File: config.mk
export PLATFORM = asap7
export DESIGN_NAME = final_result_pipe
export DESIGN_NICKNAME = d
export VERILOG_FILES = /design/src/rtl/fp_result_pkg.sv /design/src/rtl/fp_round_pack.sv /design/src/rtl/final_result_pipe.sv
export SDC_FILE = /design/constraint.sdc
export NUM_CORES = 1
export LEC_CHECK = 0
export BUFFER_PORTS_ARGS = -buffer_cell BUFx2_ASAP7_75t_R
export CORE_AREA = 1.5 1.5 12.1 12.3
export CORNER = TC
export CTS_CLUSTER_SIZE = 16
export DETAILED_ROUTE_END_ITERATION = 10
export DIE_AREA = 0 0 13.6 13.8
export HOLD_SLACK_MARGIN = 2.0
export PLACE_DENSITY_LB_ADDON = 0.08
export SETUP_SLACK_MARGIN = 5.0
export SYNTH_ARGS = -nofsm -noshare
export SYNTH_HDL_FRONTEND = slang
export SYNTH_SLANG_ARGS = --single-unit
File: constraint.sdc
# times in ps, capacitances in fF
create_clock -name CLK -period 490 [get_ports CLK]
set_input_delay 24.5 -clock CLK [delete_from_list [all_inputs] [get_ports CLK]]
set_output_delay 24.5 -clock CLK [all_outputs]
set_load 2 [all_outputs]
File: src/rtl/fp_result_pkg.sv
// fp_result_pkg: shared types, result-type codes, flag indices and format helpers
package fp_result_pkg;

    typedef enum logic [1:0] {
        RNE = 2'b00,
        RTZ = 2'b01,
        RUP = 2'b10,
        RDN = 2'b11
    } rnd_mode_e;

    localparam logic [5:0] TYPE_NAN  = 6'b000001;
    localparam logic [5:0] TYPE_INV  = 6'b000010;
    localparam logic [5:0] TYPE_INF  = 6'b000100;
    localparam logic [5:0] TYPE_ZERO = 6'b001000;
    localparam logic [5:0] TYPE_SUB  = 6'b010000;
    localparam logic [5:0] TYPE_NORM = 6'b100000;

    localparam int FLAG_INVALID   = 0;
    localparam int FLAG_OVERFLOW  = 1;
    localparam int FLAG_UNDERFLOW = 2;
    localparam int FLAG_INEXACT   = 3;

    function automatic int fp_bias(input int exp_w);
        return (1 << (exp_w - 1)) - 1;
    endfunction

    function automatic int fp_emin(input int exp_w);
        return 1 - fp_bias(exp_w);
    endfunction

    function automatic int fp_emax(input int exp_w);
        return fp_bias(exp_w);
    endfunction

endpackage

File: src/rtl/fp_round_pack.sv
// fp_round_pack: rounds, overflow-checks and encodes one lane, producing its flag contributions
module fp_round_pack
    import fp_result_pkg::*;
#(
    parameter int EXP_W = 5,
    parameter int MAN_W = 10
) (
    input  rnd_mode_e               rnd_mode,
    input  logic [2:0]              ext_cls,
    input  logic                    ext_sign,
    input  logic                    sign,
    input  logic signed [EXP_W+1:0] expo,
    input  logic [MAN_W:0]          sig,
    input  logic [2:0]              grs,
    input  logic                    zero,
    input  logic                    tiny,
    output logic [EXP_W+MAN_W:0]    data,
    output logic [5:0]              dtype,
    output logic [3:0]              flags
);
    localparam int BIAS = fp_bias(EXP_W);
    localparam int EMAX = fp_emax(EXP_W);
    localparam logic [EXP_W-1:0] E_ONES = '1;
    localparam logic [EXP_W-1:0] E_MAXF = {{(EXP_W-1){1'b1}}, 1'b0};
    localparam logic [MAN_W-1:0] M_ONES = '1;
    localparam logic [MAN_W-1:0] M_ZERO = '0;
    localparam logic [MAN_W-1:0] M_QNAN = {1'b1, {(MAN_W-1){1'b0}}};

    logic inc, carry, hidden, ovf, to_inf, inexact;
    logic [MAN_W+1:0] rsum;
    logic [MAN_W-1:0] mant;
    logic [EXP_W-1:0] efield;
    int rexp;

    // round the significand, then pick the encoding by class with extremes first
    always_comb begin
        inc = rnd_mode == RNE ? grs[2] & (grs[1] | grs[0] | sig[0]) :
              rnd_mode == RUP ? ~sign & (|grs) :
              rnd_mode == RDN ? sign & (|grs) : 1'b0;
        rsum = {1'b0, sig} + {{(MAN_W+1){1'b0}}, inc};
        carry = rsum[MAN_W+1];
        hidden = carry | rsum[MAN_W];
        mant = carry ? M_ZERO : rsum[MAN_W-1:0];
        rexp = int'(expo) + int'(carry);
        efield = EXP_W'(rexp + BIAS);
        ovf = rexp > EMAX;
        to_inf = (rnd_mode == RNE) | ((rnd_mode == RUP) & ~sign) | ((rnd_mode == RDN) & sign);
        inexact = (|grs) | ovf;
        data = '0;
        dtype = '0;
        flags = '0;
        if (ext_cls[0]) begin
            data = {ext_sign, E_ONES, M_ONES};
            dtype = TYPE_NAN;
        end else if (ext_cls[1]) begin
            data = {ext_sign, E_ONES, M_QNAN};
            dtype = TYPE_INV;
            flags[FLAG_INVALID] = 1'b1;
        end else if (ext_cls[2]) begin
            data = {ext_sign, E_ONES, M_ZERO};
            dtype = TYPE_INF;
        end else if (zero) begin
            data = {sign, {EXP_W{1'b0}}, M_ZERO};
            dtype = TYPE_ZERO;
        end else if (ovf) begin
            data = to_inf ? {sign, E_ONES, M_ZERO} : {sign, E_MAXF, M_ONES};
            dtype = to_inf ? TYPE_INF : TYPE_NORM;
            flags[FLAG_OVERFLOW] = 1'b1;
            flags[FLAG_INEXACT] = 1'b1;
        end else begin
            data = {sign, hidden ? efield : {EXP_W{1'b0}}, mant};
            dtype = hidden ? TYPE_NORM : (|mant) ? TYPE_SUB : TYPE_ZERO;
            flags[FLAG_INEXACT] = inexact;
            flags[FLAG_UNDERFLOW] = tiny & inexact;
        end
    end

endmodule

File: src/rtl/final_result_pipe.sv
// final_result_pipe: two-stage valid/ready result packer with denormalisation, rounding and sticky flags
module final_result_pipe
    import fp_result_pkg::*;
#(
    parameter int EXP_W = 5,
    parameter int MAN_W = 10,
    parameter int LANES = 1
) (
    input  logic                             CLK,
    input  logic                             RST,
    input  logic                             IN_VALID,
    output logic                             IN_READY,
    input  logic [1:0]                       RND_MODE,
    input  logic [3*LANES-1:0]               EXT_TYPE,
    input  logic [LANES-1:0]                 EXT_SIGN,
    input  logic [LANES-1:0]                 ACT_SIGN,
    input  logic [(EXP_W+2)*LANES-1:0]       ACT_EXP,
    input  logic [(MAN_W+1)*LANES-1:0]       ACT_SIG,
    input  logic [3*LANES-1:0]               ACT_GRS,
    output logic                             OUT_VALID,
    input  logic                             OUT_READY,
    output logic [(1+EXP_W+MAN_W)*LANES-1:0] DO,
    output logic [6*LANES-1:0]               DO_TYPE,
    output logic [3:0]                       FLAGS,
    input  logic                             FLAG_CLR
);
    localparam int EW   = EXP_W + 2;
    localparam int SW   = MAN_W + 1;
    localparam int M3   = MAN_W + 3;
    localparam int DW   = 1 + EXP_W + MAN_W;
    localparam int SH_W = $clog2(M3 + 1);
    localparam int EMIN = fp_emin(EXP_W);

    logic s1_valid, s2_valid, s1_load, s2_load, s1_take;
    rnd_mode_e s1_rnd;
    logic [LANES-1:0][3:0] lane_flags;
    logic [3:0] flag_set;

    assign s2_load   = ~s2_valid | OUT_READY;
    assign s1_load   = ~s1_valid | s2_load;
    assign s1_take   = s1_load & IN_VALID;
    assign IN_READY  = s1_load;
    assign OUT_VALID = s2_valid;

    // bundle-level valids and the rounding mode shared by all lanes
    always_ff @(posedge CLK or posedge RST) begin
        if (RST) begin
            s1_valid <= 1'b0;
            s2_valid <= 1'b0;
            s1_rnd <= RNE;
        end else begin
            if (s1_load) s1_valid <= IN_VALID;
            if (s2_load) s2_valid <= s1_valid;
            if (s1_take) s1_rnd <= rnd_mode_e'(RND_MODE);
        end
    end

    // OR the flag contributions of every lane in the bundle at the output
    always_comb begin
        flag_set = '0;
        for (int i = 0; i < LANES; i++) flag_set = flag_set | lane_flags[i];
    end

    // sticky flags, set on the output handshake; a set beats a same-cycle clear
    always_ff @(posedge CLK or posedge RST) begin
        if (RST) FLAGS <= '0;
        else FLAGS <= (FLAG_CLR ? 4'b0 : FLAGS) | ((OUT_VALID & OUT_READY) ? flag_set : 4'b0);
    end

    for (genvar l = 0; l < LANES; l++) begin : g_lane
        logic [2:0] ext, cls, s1_cls;
        logic signed [EW-1:0] a_exp, d_exp, s1_exp;
        logic [SW-1:0] a_sig, d_sig, s1_sig;
        logic [2:0] a_grs, d_grs, s1_grs;
        logic tiny, s1_tiny, s1_zero, s1_xs, s1_sg;
        int diff;
        logic [SH_W-1:0] amt;
        logic [2*M3-1:0] wide;
        logic [DW-1:0] r_data, s2_data;
        logic [5:0] r_type, s2_type;
        logic [3:0] r_flags, s2_flags;

        assign ext   = EXT_TYPE[3*l +: 3];
        assign a_exp = ACT_EXP[EW*l +: EW];
        assign a_sig = ACT_SIG[SW*l +: SW];
        assign a_grs = ACT_GRS[3*l +: 3];

        // classify extremes by priority and shift tiny results down to EMIN, folding lost bits into sticky
        always_comb begin
            diff = EMIN - int'(a_exp);
            tiny = diff > 0;
            amt = SH_W'(diff > M3 ? M3 : diff);
            wide = {a_sig, a_grs[2:1], {M3{1'b0}}} >> amt;
            cls = ext[0] ? 3'b001 : ext[1] ? 3'b010 : ext[2] ? 3'b100 : 3'b000;
            d_exp = tiny ? EW'(EMIN) : a_exp;
            d_sig = tiny ? wide[2*M3-1 -: SW] : a_sig;
            d_grs = tiny ? {wide[M3+1:M3], (|wide[M3-1:0]) | a_grs[0]} : a_grs;
        end

        // stage-1 register, written only by an accepted bundle
        always_ff @(posedge CLK or posedge RST) begin
            if (RST) begin
                s1_cls <= '0;
                s1_xs <= 1'b0;
                s1_sg <= 1'b0;
                s1_exp <= '0;
                s1_sig <= '0;
                s1_grs <= '0;
                s1_zero <= 1'b0;
                s1_tiny <= 1'b0;
            end else if (s1_take) begin
                s1_cls <= cls;
                s1_xs <= EXT_SIGN[l];
                s1_sg <= ACT_SIGN[l];
                s1_exp <= d_exp;
                s1_sig <= d_sig;
                s1_grs <= d_grs;
                s1_zero <= a_sig == '0;
                s1_tiny <= tiny;
            end
        end

        fp_round_pack #(
            .EXP_W(EXP_W),
            .MAN_W(MAN_W)
        ) u_round_pack (
            .rnd_mode (s1_rnd),
            .ext_cls  (s1_cls),
            .ext_sign (s1_xs),
            .sign     (s1_sg),
            .expo     (s1_exp),
            .sig      (s1_sig),
            .grs      (s1_grs),
            .zero     (s1_zero),
            .tiny     (s1_tiny),
            .data     (r_data),
            .dtype    (r_type),
            .flags    (r_flags)
        );

        // stage-2 register, written only when stage 1 hands over a valid bundle
        always_ff @(posedge CLK or posedge RST) begin
            if (RST) begin
                s2_data <= '0;
                s2_type <= '0;
                s2_flags <= '0;
            end else if (s2_load & s1_valid) begin
                s2_data <= r_data;
                s2_type <= r_type;
                s2_flags <= r_flags;
            end
        end

        assign DO[DW*l +: DW]     = s2_data;
        assign DO_TYPE[6*l +: 6]  = s2_type;
        assign lane_flags[l]      = s2_flags;
    end

endmodule
Word-level counts from Yosys, hierarchy flattened

Cells that the tools add are included.

Add/sub/neg operators: 4
Multipliers: 0
Div/mod/pow operators: 0
Magnitude comparators: 3
Eq/ne operators: 2
Shift-type cells: 1
Multiplexer cells: 36
Bitwise gates (word level): 22
Reductions and logical operators: 5

Operator list:

| kind                  | count |
|---|---|
| $mux W16              | 3 |
| $mux W6               | 7 |
| $mux W15              | 2 |
| $shr A26 B4 Y26       | 1 |
| $mux W11              | 2 |
| $mux W3               | 7 |
| $gt A8 B5 Y1 const B  | 2 |
| $mux W4               | 4 |
| $reduce_or A13 Y1     | 1 |
| $add A11 B1 Y12       | 1 |
| $logic_not A11 Y1     | 1 |
| $mux W10              | 1 |
| $mux W5               | 2 |
| $reduce_or A10 Y1     | 1 |
| $and A1 B1 Y1         | 9 |
| $or A1 B1 Y1          | 9 |
| $add A7 B2 Y8         | 1 |
| $gt A8 B1 Y1 const B  | 1 |
| $sub A5 B7 Y8 const A | 1 |
| $mux W1               | 7 |
| $mux W7               | 1 |
| $add A5 B5 Y5 const B | 1 |
| $eq A2 B2 Y1 const B  | 2 |
| $or A4 B4 Y4          | 1 |
| other kinds (3)       | 5 |

Register bits: 62
Latch bits: 0
RAM bits: 0
Memory bits (read-only): 0
Output and inout bits: 28
Logic and storage cells: 88
Memories kept: 0

Logic depth before layout (Yosys ltp)

Gate-level depths: netlist (run 1).

Depth after elaboration: 15
Mapped depth: 10

Cells and area by module

From an unflattened synthesis (run 1), not the netlist that was laid out.

Cells, all modules: 508
Area, all modules: 65.464 um2

By module, submodules not included:

| module            | times used | cells each | area each (um2) | seq. area each (um2) |
|---|---|---|---|---|
| final_result_pipe | 1          | 395        | 53.873          | 23.503 |
| fp_round_pack     | 1          | 113        | 11.591          | 0.000 |

Worst setup path after synthesis (run 1)

OpenSTA, ideal clock, no wires.

Path kind: flip-flop to flip-flop
Start point: reg g_lane[0].s1_sg
End point: reg g_lane[0].s2_data[12], in the netlist DO[12]
Setup time: 28.0 ps
Data arrival time: 321.6 ps
Required time: 462.0 ps
Setup slack: 140.4 ps
Stages on the path, launching flop included: 9
Buffers on the path: 1
Clock period less this slack: 349.6 ps
Cells stage by stage: DFFASRHQNx1 -> XOR2x2 -> OR3x1 -> AO21x1 -> OR3x1 -> OAI21x1 -> BUFx2 -> NOR2x1 -> AOI221x1

Word-level cells in the longest chain between the ends: 13

Ends and longest elaborated chain:

| what                                               | RTL line                                 | source |
|---|---|---|
| start, declared                                    | final_result_pipe.sv:75                  | `logic tiny, s1_tiny, s1_zero, s1_xs, s1_sg;` |
| start signal, assigned                             | final_result_pipe.sv:114                 | `s1_sg <= ACT_SIGN[l];` |
| $and A1 B1 Y1 / $not A1 Y1 (equally long branches) | fp_round_pack.sv:39, fp_round_pack.sv:38 |  |
| $mux W1 / $and A1 B1 Y1 (equally long branches)    | fp_round_pack.sv:39, fp_round_pack.sv:38 |  |
| $mux W1 *                                          | fp_round_pack.sv:38                      | `rnd_mode == RUP ? ~sign & (\|grs) :` |
| $mux W1 *                                          | fp_round_pack.sv:37                      | `inc = rnd_mode == RNE ? grs[2] & (grs[1] \| grs[0] \| sig[0]) :` |
| $add A11 B1 Y12 *                                  | fp_round_pack.sv:40                      | `rsum = {1'b0, sig} + {{(MAN_W+1){1'b0}}, inc};` |
| $add A7 B2 Y8                                      | fp_round_pack.sv:44                      | `rexp = int'(expo) + int'(carry);` |
| $add A5 B5 Y5                                      | fp_round_pack.sv:45                      | `efield = EXP_W'(rexp + BIAS);` |
| $mux W5                                            | fp_round_pack.sv:71                      | `data = {sign, hidden ? efield : {EXP_W{1'b0}}, mant};` |
| $mux W15 *                                         | fp_round_pack.sv:65                      | `end else if (ovf) begin` |
| $mux W15 *                                         | fp_round_pack.sv:62                      | `end else if (zero) begin` |
| $mux W16 *                                         | fp_round_pack.sv:59                      | `end else if (ext_cls[2]) begin` |
| $mux W16 *                                         | fp_round_pack.sv:55                      | `end else if (ext_cls[1]) begin` |
| $mux W16 *                                         | fp_round_pack.sv:52                      | `if (ext_cls[0]) begin` |
| end signal, assigned                               | final_result_pipe.sv:148                 | `s2_data <= r_data;` |
| end, declared                                      | final_result_pipe.sv:79                  | `logic [DW-1:0] r_data, s2_data;` |

Mark *: on every way between the ends. The rest lies on a longest branch, timed or not.
A chain may end at the register's enable or synchronous reset.

Final worst setup path (run 1)

Start point: reg g_lane[0].s1_sg
End point: reg g_lane[0].s2_data[4], in the netlist DO[4]

Word-level cells in the longest chain between the ends: 12

Ends and longest elaborated chain:

| what                                               | RTL line                                                      | source |
|---|---|---|
| $and A1 B1 Y1 / $not A1 Y1 (equally long branches) | fp_round_pack.sv:39, fp_round_pack.sv:38, fp_round_pack.sv:47 |  |
| $mux W1 / $and A1 B1 Y1 (equally long branches)    | fp_round_pack.sv:39, fp_round_pack.sv:38                      |  |
| $mux W1                                            | fp_round_pack.sv:38                                           |  |
| $mux W1                                            | fp_round_pack.sv:37                                           |  |
| $add A11 B1 Y12                                    | fp_round_pack.sv:40                                           |  |
| $add A7 B2 Y8                                      | fp_round_pack.sv:44                                           |  |
| $gt A8 B5 Y1                                       | fp_round_pack.sv:46                                           | `ovf = rexp > EMAX;` |
| $mux W15 *                                         | fp_round_pack.sv:65                                           |  |
| $mux W15 *                                         | fp_round_pack.sv:62                                           |  |
| $mux W16 *                                         | fp_round_pack.sv:59                                           |  |
| $mux W16 *                                         | fp_round_pack.sv:55                                           |  |
| $mux W16 *                                         | fp_round_pack.sv:52                                           |  |

Marked as above.

==> results.sh, run 1 <==
export IMPL_status="finished clean"
export IMPL_p_per_area_nw_per_um2=6080
export IMPL_insertedDiodeCount=0
export IMPL_wl_mm=1.36
export IMPL_clk_latency_ps=63
export IMPL_worstPathArrival_ps=471
export IMPL_p_clk_share_pct=21.2
export IMPL_tightest_slew_ps=182
export IMPL_cts_path_max_buffers=2
export IMPL_crit_buf_inv=0
export IMPL_clock_sinks=61
export IMPL_period_minus_slack_ps=416
export IMPL_netlist_top_cells_area="DFFASRHQNx1 (35%), OA21x2 (5.6%), INVx1 (4.1%)"
export IMPL_place_gp_congestion=0.546
export IMPL_io_pins=61
export IMPL_pwr_share_seq_pct=37.3
export IMPL_die_h_um=13.8
export IMPL_htreeDepth=3
export IMPL_gr_total_overflow=0
export IMPL_worstSetupPathType="flop to flop"
export IMPL_timing_final_hold_violations=0
export IMPL_io_buffer_count=60
export IMPL_hp_class="input pin to flop"
export IMPL_max_slew_margin_rel_pct=43.2
export IMPL_placeableCoreArea_um2=111
export IMPL_yosys_area_top_type="DFFASRHQNx1"
export IMPL_finalCritPeriodShare_pct=84.8
export IMPL_cts_root_buffer="BUFx2"
export IMPL_setup_viol=0
export IMPL_p_int_mw=0.298
export IMPL_grt_max_degree=34
export IMPL_cpMaxStageDelayCell="DFFASRHQNx1"
export IMPL_fin_tns_setup_ps=0
export IMPL_vias=5197
export IMPL_row_count=39
export IMPL_crit_chain="XOR2x2 -> OR3x1 -> AO21x1 -> OR3x1 -> OAI21x1 -> AOI21x1 -> AND2x2 -> OA22x2"
export IMPL_grt_pass1_vias=4699
export IMPL_start_kind="flop"
export IMPL_syn_area_um2=65.5
export IMPL_cp_end_kind="flop"
export IMPL_p_sw_mw=0.171
export IMPL_area_growth_pct=17.7
export IMPL_crit_path_frequent_cell="OR3x1"
export IMPL_vias_per_cell=7.34
export IMPL_clkSlewWorstSetupHoldPaths_ps=32
export IMPL_grt_setup_unrepaired="false"
export IMPL_cts_hold_buf=29
export IMPL_final_area_um2=77.1
export IMPL_wl_per_cell_um=1.93
export IMPL_first_iter_violations=122
export IMPL_ant_nets=0
export IMPL_vdd_drop_max_v=0.00330
export IMPL_cts_tree="done"
export IMPL_cts_made_buffers=9
export IMPL_synth_compound_area_share_pct=30.2
export IMPL_die_area_um2=188
export IMPL_ys_seq_elements=61
export IMPL_fin_util_pct=69.1
export IMPL_syn_mean_instance_area_um2=0.136
export IMPL_synth_cell_type_count=41
export IMPL_critical_path_max_stage_delay_ps=83
export IMPL_ys_seq_area_share_pct=35.3
export IMPL_yosys_area_share_simple_pct=23.5
export IMPL_cts_resized=0
export IMPL_die_w_um=13.6
export IMPL_synth_warnings=1
export IMPL_yosys_area_share_xor_xnor_pct=3.70
export IMPL_synth_comb_area_leader="compound AO/OA/AOI/OAI gates"
export IMPL_drive_gt1_share_pct=34.8
export IMPL_netlist_area_leader_share_pct=35.3
export IMPL_fin_nets=659
export IMPL_initial_core_util_pct=58.7
export IMPL_final_max_slew_viol_count=0
export IMPL_critPathRequiredTime_ps=545
export IMPL_nFillCells=585
export IMPL_synthCells=483
export IMPL_place_area_um2=73.0
export IMPL_synthAdderAreaFrac_pct=0
export IMPL_grt_util_all_layers_pct=8.81
export IMPL_grt_first_pass_wirelength_mm=2.21
export IMPL_dp_hpwl_mm=1.07
export IMPL_post_route_drc_count=0
export IMPL_drv_cap=0
export IMPL_drtPass1Iterations=4
export IMPL_cts_setup_buffers=0
export IMPL_p_leak_nw=51.1
export IMPL_cpLargestDelayFamily="compound AO/OA/AOI/OAI gates"
export IMPL_fmax_ghz=2.41
export IMPL_worstPathMaxFanout=16
export IMPL_swShare_pct=36.5
export IMPL_fin_skew_ps=6.72
export IMPL_combPwrFrac_pct=41.5
## flip-flops by register name (all words and copies together), names as in the netlist, 2 cells and up
name           cells
DO                16
DO_TYPE            5
FLAGS              4
flag_set           4
g_lane.s1_cls      3
g_lane.s1_exp      7
g_lane.s1_grs      3
g_lane.s1_sig     11
s1_rnd             2
## final timing paths
check                                             from                               to  slack (ps)  cells after the start
min in group asynchronous                          RST  g_lane[0].s1_grs[2]$_DFFE_PP0P_          20                      4
hold reg to reg                 DO_TYPE[3]$_DFFE_PP0P_           DO_TYPE[3]$_DFFE_PP0P_          56                      1
max in group asynchronous                          RST               DO[13]$_DFFE_PP0P_         353                      5
setup / recovery           g_lane[0].s1_sg$_DFFE_PP0P_                DO[4]$_DFFE_PP0P_          74                      8
setup reg to reg           g_lane[0].s1_sg$_DFFE_PP0P_                DO[4]$_DFFE_PP0P_          74                      8
hold / removal                             EXT_TYPE[2]  g_lane[0].s1_cls[2]$_DFFE_PP0P_           7                      5
## cell usage after synthesis, drive strengths merged
cell	instances
AND3	30
OR5	9
INV	63
OR4	8
OA211	5
OR2	7
NOR2	14
OAI22	15
OAI21	13
AO211	1
AND5	9
AO32	4
AO221	11
BUF	24
XOR2	3
AO31	2
OA222	1
NOR3	1
AO21	27
AOI211	8
NAND3	3
XNOR2	12
AND4	13
OA22	13
OR3	23
AOI22	4
AOI221	3
DFFASRHQN	61
AND2	23
AOI21	13
OA21	36
NAND2	19
TIEHI	1
AO22	4
## routing by layer
metal | routed length, um | vias to the layer above | GRT usage (%)
M5 | 51 | 0 | 3.01
M6 | 0 | 0 | 0
M1 | - | 1989 | -
M2 | 485 | 2844 | 19.3
M3 | 709 | 311 | 18.6
M7 | 0 | - | 0
M4 | 118 | 53 | 1.96
## logic make-up after synthesis
group                     after synthesis
AOI/OAI and AO/OA                     160
xor gates and xnor gates               15
buffers and inverters                  87
DFF                                    61
other                                   1
and+or+nand+nor                       159
## cells in the final DEF, fill, tap and decap left out, types with 2 or more instances in the layout
master	n
AO31x2	2
AO32x1	4
INVx2	2
BUFx8	3
AND3x1	30
TIEHIx1	61
XNOR2x2	11
BUFx2	105
INVx1	61
AOI221x1	3
AO22x1	4
NAND2x1	18
AO21x1	27
OA21x2	36
AND2x2	23
OAI21x1	13
OR5x1	9
OR3x1	23
OA22x2	13
XOR2x2	3
OA211x2	5
AOI22x1	4
NOR2x1	14
AOI21x1	13
AOI211x1	8
OAI22x1	15
AO221x1	11
OR4x1	7
AND4x1	13
DFFASRHQNx1	61
OR2x2	7
AND5x1	9
NAND3x2	2
## power groups by stage
stage | clock network (mW) | registers [mW] | logic [mW]
3_5_place_dp | 0 | 0.179 | 0.190
2_1_floorplan | 0 | 0.176 | 0.156
6_report | 0.0995 | 0.175 | 0.194
3_3_place_gp | 0 | 0.178 | 0.188
4_1_cts | 0.100 | 0.175 | 0.194
5_1_grt | 0.105 | 0.176 | 0.204
## through the flow
step | setup WS [ps] | power (mW) | hold WS (ps) | instances
floorplan | 140 | 0.332 | 21.3 | 543
finish | 74.4 | 0.469 | 7.21 | 708
CTS | 80.6 | 0.469 | 2.98 | 703
detailed placement | 80.9 | 0.368 | 43.9 | 659
global route | 63.9 | 0.486 | 2.51 | 708
global placement | 86.3 | 0.366 | 43.1 | 659
## worst register-to-register path, stage delays in order, from the launching register on
cell and delay [ps]:
DFFASRHQNx1 83, XOR2x2 36, OR3x1 37, AO21x1 35
OR3x1 38, OAI21x1 60, AOI21x1 56, AND2x2 38
OA22x2 25
## cell type report
class	count	area [um2]	area share [%]
clock buffer	15	1.53	1.99
inverter	63	2.78	3.61
multi-input combinational	334	37.6	48.8
sequential	61	23.1	30.0
tap	78	2.27	2.95
tie	61	2.67	3.46
timing repair buffer	96	7.09	9.20
No activity file was read; power rests on OpenSTA's default activity.
==> run 2, diff against run 1 <==
--- a/config.mk
+++ b/config.mk
@@ -6,11 +6,11 @@
 export NUM_CORES = 1
 export LEC_CHECK = 0
 export BUFFER_PORTS_ARGS = -buffer_cell BUFx2_ASAP7_75t_R
-export CORE_AREA = 1.5 1.5 12.1 12.3
+export CORE_AREA = 1.5 1.5 12.7 12.9
 export CORNER = TC
 export CTS_CLUSTER_SIZE = 16
 export DETAILED_ROUTE_END_ITERATION = 10
-export DIE_AREA = 0 0 13.6 13.8
+export DIE_AREA = 0 0 14.2 14.4
 export HOLD_SLACK_MARGIN = 2.0
 export PLACE_DENSITY_LB_ADDON = 0.08
 export SETUP_SLACK_MARGIN = 5.0
==> constraint.sdc (replaced) <==
# times in ps, capacitances in fF
create_clock -name CLK -period 369 [get_ports CLK]
set_input_delay 18.45 -clock CLK [delete_from_list [all_inputs] [get_ports CLK]]
set_output_delay 18.45 -clock CLK [all_outputs]
set_load 2 [all_outputs]
==> run 2 against run 1 <==
Net effect:
- worst hold slack got worse by 0.95 ps
- cell count is 3.8% higher
- die area is 9.0% higher
- global-route usage shrank 0.25 points
- largest cell class unchanged
- register-to-register slack got worse by 50 ps
- flip-flop and latch count is the same
- sequential share of layout area fell by 0.94 points
- setup slack lost 50 ps
- highest routed layer unchanged
- sequential power rose by 31%
- clock skew fell by 2.7 ps
- via count grew 0.94%
- largest power group unchanged
- critical path type unchanged
==> results.sh, run 2 (same netlist as run 1, synthesis figures left out) <==
export IMPL_status="finished clean"
export IMPL_worstPathArrival_ps=387
export IMPL_die_h_um=14.4
export IMPL_post_route_drc_count=0
export IMPL_place_gp_congestion=0.559
export IMPL_area_growth_pct=21.5
export IMPL_final_common_cell="BUFx2"
export IMPL_p_leak_nw=54.7
export IMPL_ant_nets=0
export IMPL_initial_core_util_pct=52.9
export IMPL_clk_latency_ps=61
export IMPL_cp_end_kind="flop"
export IMPL_finalCritPeriodShare_pct=93.4
export IMPL_start_kind="flop"
export IMPL_row_count=41
export IMPL_clkSlewWorstSetupHoldPaths_ps=20
export IMPL_cpMaxStageDelayCell="DFFASRHQNx1"
export IMPL_fin_skew_ps=4.04
export IMPL_p_int_mw=0.426
export IMPL_fmax_ghz=2.90
export IMPL_worstPathMaxFanout=9
export IMPL_crit_path_frequent_cell="AO21x1"
export IMPL_dp_hpwl_mm=1.14
export IMPL_cts_tree="done"
export IMPL_vdd_drop_max_v=0.00458
export IMPL_max_slew_margin_rel_pct=17.6
export IMPL_drv_cap=0
export IMPL_critPathRequiredTime_ps=411
export IMPL_dp_cells=687
export IMPL_clock_sinks=61
export IMPL_grt_setup_unrepaired="false"
export IMPL_htreeDepth=3
export IMPL_cts_path_max_buffers=2
export IMPL_hp_class="input pin to flop"
export IMPL_die_w_um=14.2
export IMPL_largest_reg_flops=16
export IMPL_fin_nets=681
export IMPL_insertedDiodeCount=0
export IMPL_final_max_slew_viol_count=0
export IMPL_cts_resized=0
export IMPL_drive_gt1_share_pct=37.1
export IMPL_die_area_um2=204
export IMPL_vias_per_cell=7.14
export IMPL_finalNonFillerCells=735
export IMPL_vias=5246
export IMPL_crit_chain="XOR2x2 -> OR3x1 -> AO21x1 -> OR3x1 -> OAI21x1 -> BUFx6f -> AO21x1 -> AO21x1 -> OA21x2"
export IMPL_setup_viol=0
export IMPL_tightest_slew_ps=264
export IMPL_timing_hold_ws_ps=6.26
export IMPL_first_iter_violations=210
export IMPL_combPwrFrac_pct=41.4
export IMPL_drtPass1Iterations=4
export IMPL_grt_pass1_vias=4823
export IMPL_final_cell_mix="BUFx2 (93), DFFASRHQNx1 (61), TIEHIx1 (61), INVx1 (61), OA21x2 (36)"
export IMPL_cts_made_buffers=9
export IMPL_wl_per_cell_um=1.94
export IMPL_placeableCoreArea_um2=124
export IMPL_io_buffer_count=60
export IMPL_grt_max_degree=62
export IMPL_grt_first_pass_wirelength_mm=2.32
export IMPL_p_clk_share_pct=23.8
export IMPL_p_sw_mw=0.233
export IMPL_fin_tns_setup_ps=0
export IMPL_grt_util_all_layers_pct=8.56
export IMPL_period_minus_slack_ps=345
export IMPL_swShare_pct=35.4
export IMPL_cts_root_buffer="BUFx4"
export IMPL_timing_final_hold_violations=0
export IMPL_io_pins=61
export IMPL_nFillCells=685
export IMPL_critical_path_max_stage_delay_ps=65
export IMPL_wl_mm=1.43
export IMPL_p_per_area_nw_per_um2=8290
export IMPL_worstSetupPathType="flop to flop"
export IMPL_gr_total_overflow=0
export IMPL_pwr_share_seq_pct=34.9
[run 2: cell types whose count changed in the layout (fill, tap and decap cells not counted), sizes merged]
cell	previous run	this run
BUF	111	132
INV	63	65
[run 2: final cells by class]
type                    instances  area, um2  area share, %
multi-input cells             334       37.6           47.3
flip-flops and latches         61       23.1           29.1
repair buffers                118       9.10           11.4
inverters                      63       2.78           3.50
tie cells                      61       2.67           3.35
well taps                      82       2.39           3.01
clock buffers                  14       1.75           2.20
clock inverters                 2      0.146          0.183
[run 2: metrics by stage]
stage	worst slack (ps)	power (mW)	util, %	cell area [um2]
6_report	24.3	0.660	64.3	79.5
5_1_grt	13.3	0.683	64.3	79.5
4_1_cts	24.8	0.661	64.2	79.5
3_5_place_dp	19.1	0.502	60.9	75.3
3_3_place_gp	25.9	0.499	60.9	75.3
2_1_floorplan	19.4	0.441	-	68.1
[run 2: worst paths after layout]
check | from | end | slack [ps] | cells past startpoint
min | ACT_GRS[1] | g_lane[0].s1_grs[1]$_DFFE_PP0P_ | 6 | 4
min in group asynchronous | RST | FLAGS[0]$_DFF_PP0_ | 12 | 2
max in group asynchronous | RST | g_lane[0].s1_zero$_DFFE_PP0P_ | 298 | 2
max | g_lane[0].s1_sg$_DFFE_PP0P_ | DO[8]$_DFFE_PP0P_ | 24 | 9
min reg2reg | FLAGS[0]$_DFF_PP0_ | FLAGS[0]$_DFF_PP0_ | 57 | 1
max reg2reg | g_lane[0].s1_sg$_DFFE_PP0P_ | DO[8]$_DFFE_PP0P_ | 24 | 9
[run 2: power groups by stage]
stage	Sequential [mW]	Combinational, mW	Clock (mW)
floorplan	0.234	0.207	0
global placement	0.234	0.265	0
detailed placement	0.235	0.267	0
CTS	0.230	0.273	0.158
global route	0.232	0.287	0.164
finish	0.230	0.273	0.157
[run 2: routing by layer]
layer  vias up  wire, um  GRT usage (%)  part of all wire [%]
M1        2033         -              -                     -
M2        2877       507           18.6                    36
M3         296       771           18.6                    54
M4          40       104           1.63                   7.3
M5           0        41           2.57                   2.9
M6           0         0              0                     0
M7           -         0              0                     0
[run 2: repair_timing]
action | 4_1_cts | 5_1_grt
hold endpoints to repair | 20 | 1
endpoints found under the setup margin | 0 | 0
hold buffers | 31 | 1
setup buffers | 0 | 0
[run 2: critical path, delay by kind of cell (launching register included)]
family / cells / cell delay [ps]
AOI/OAI and AO/OA: 5 / 125
and+or+nand+nor: 2 / 72
DFF: 1 / 65
buffers and inverters: 1 / 31
xor gates and xnor gates: 1 / 31
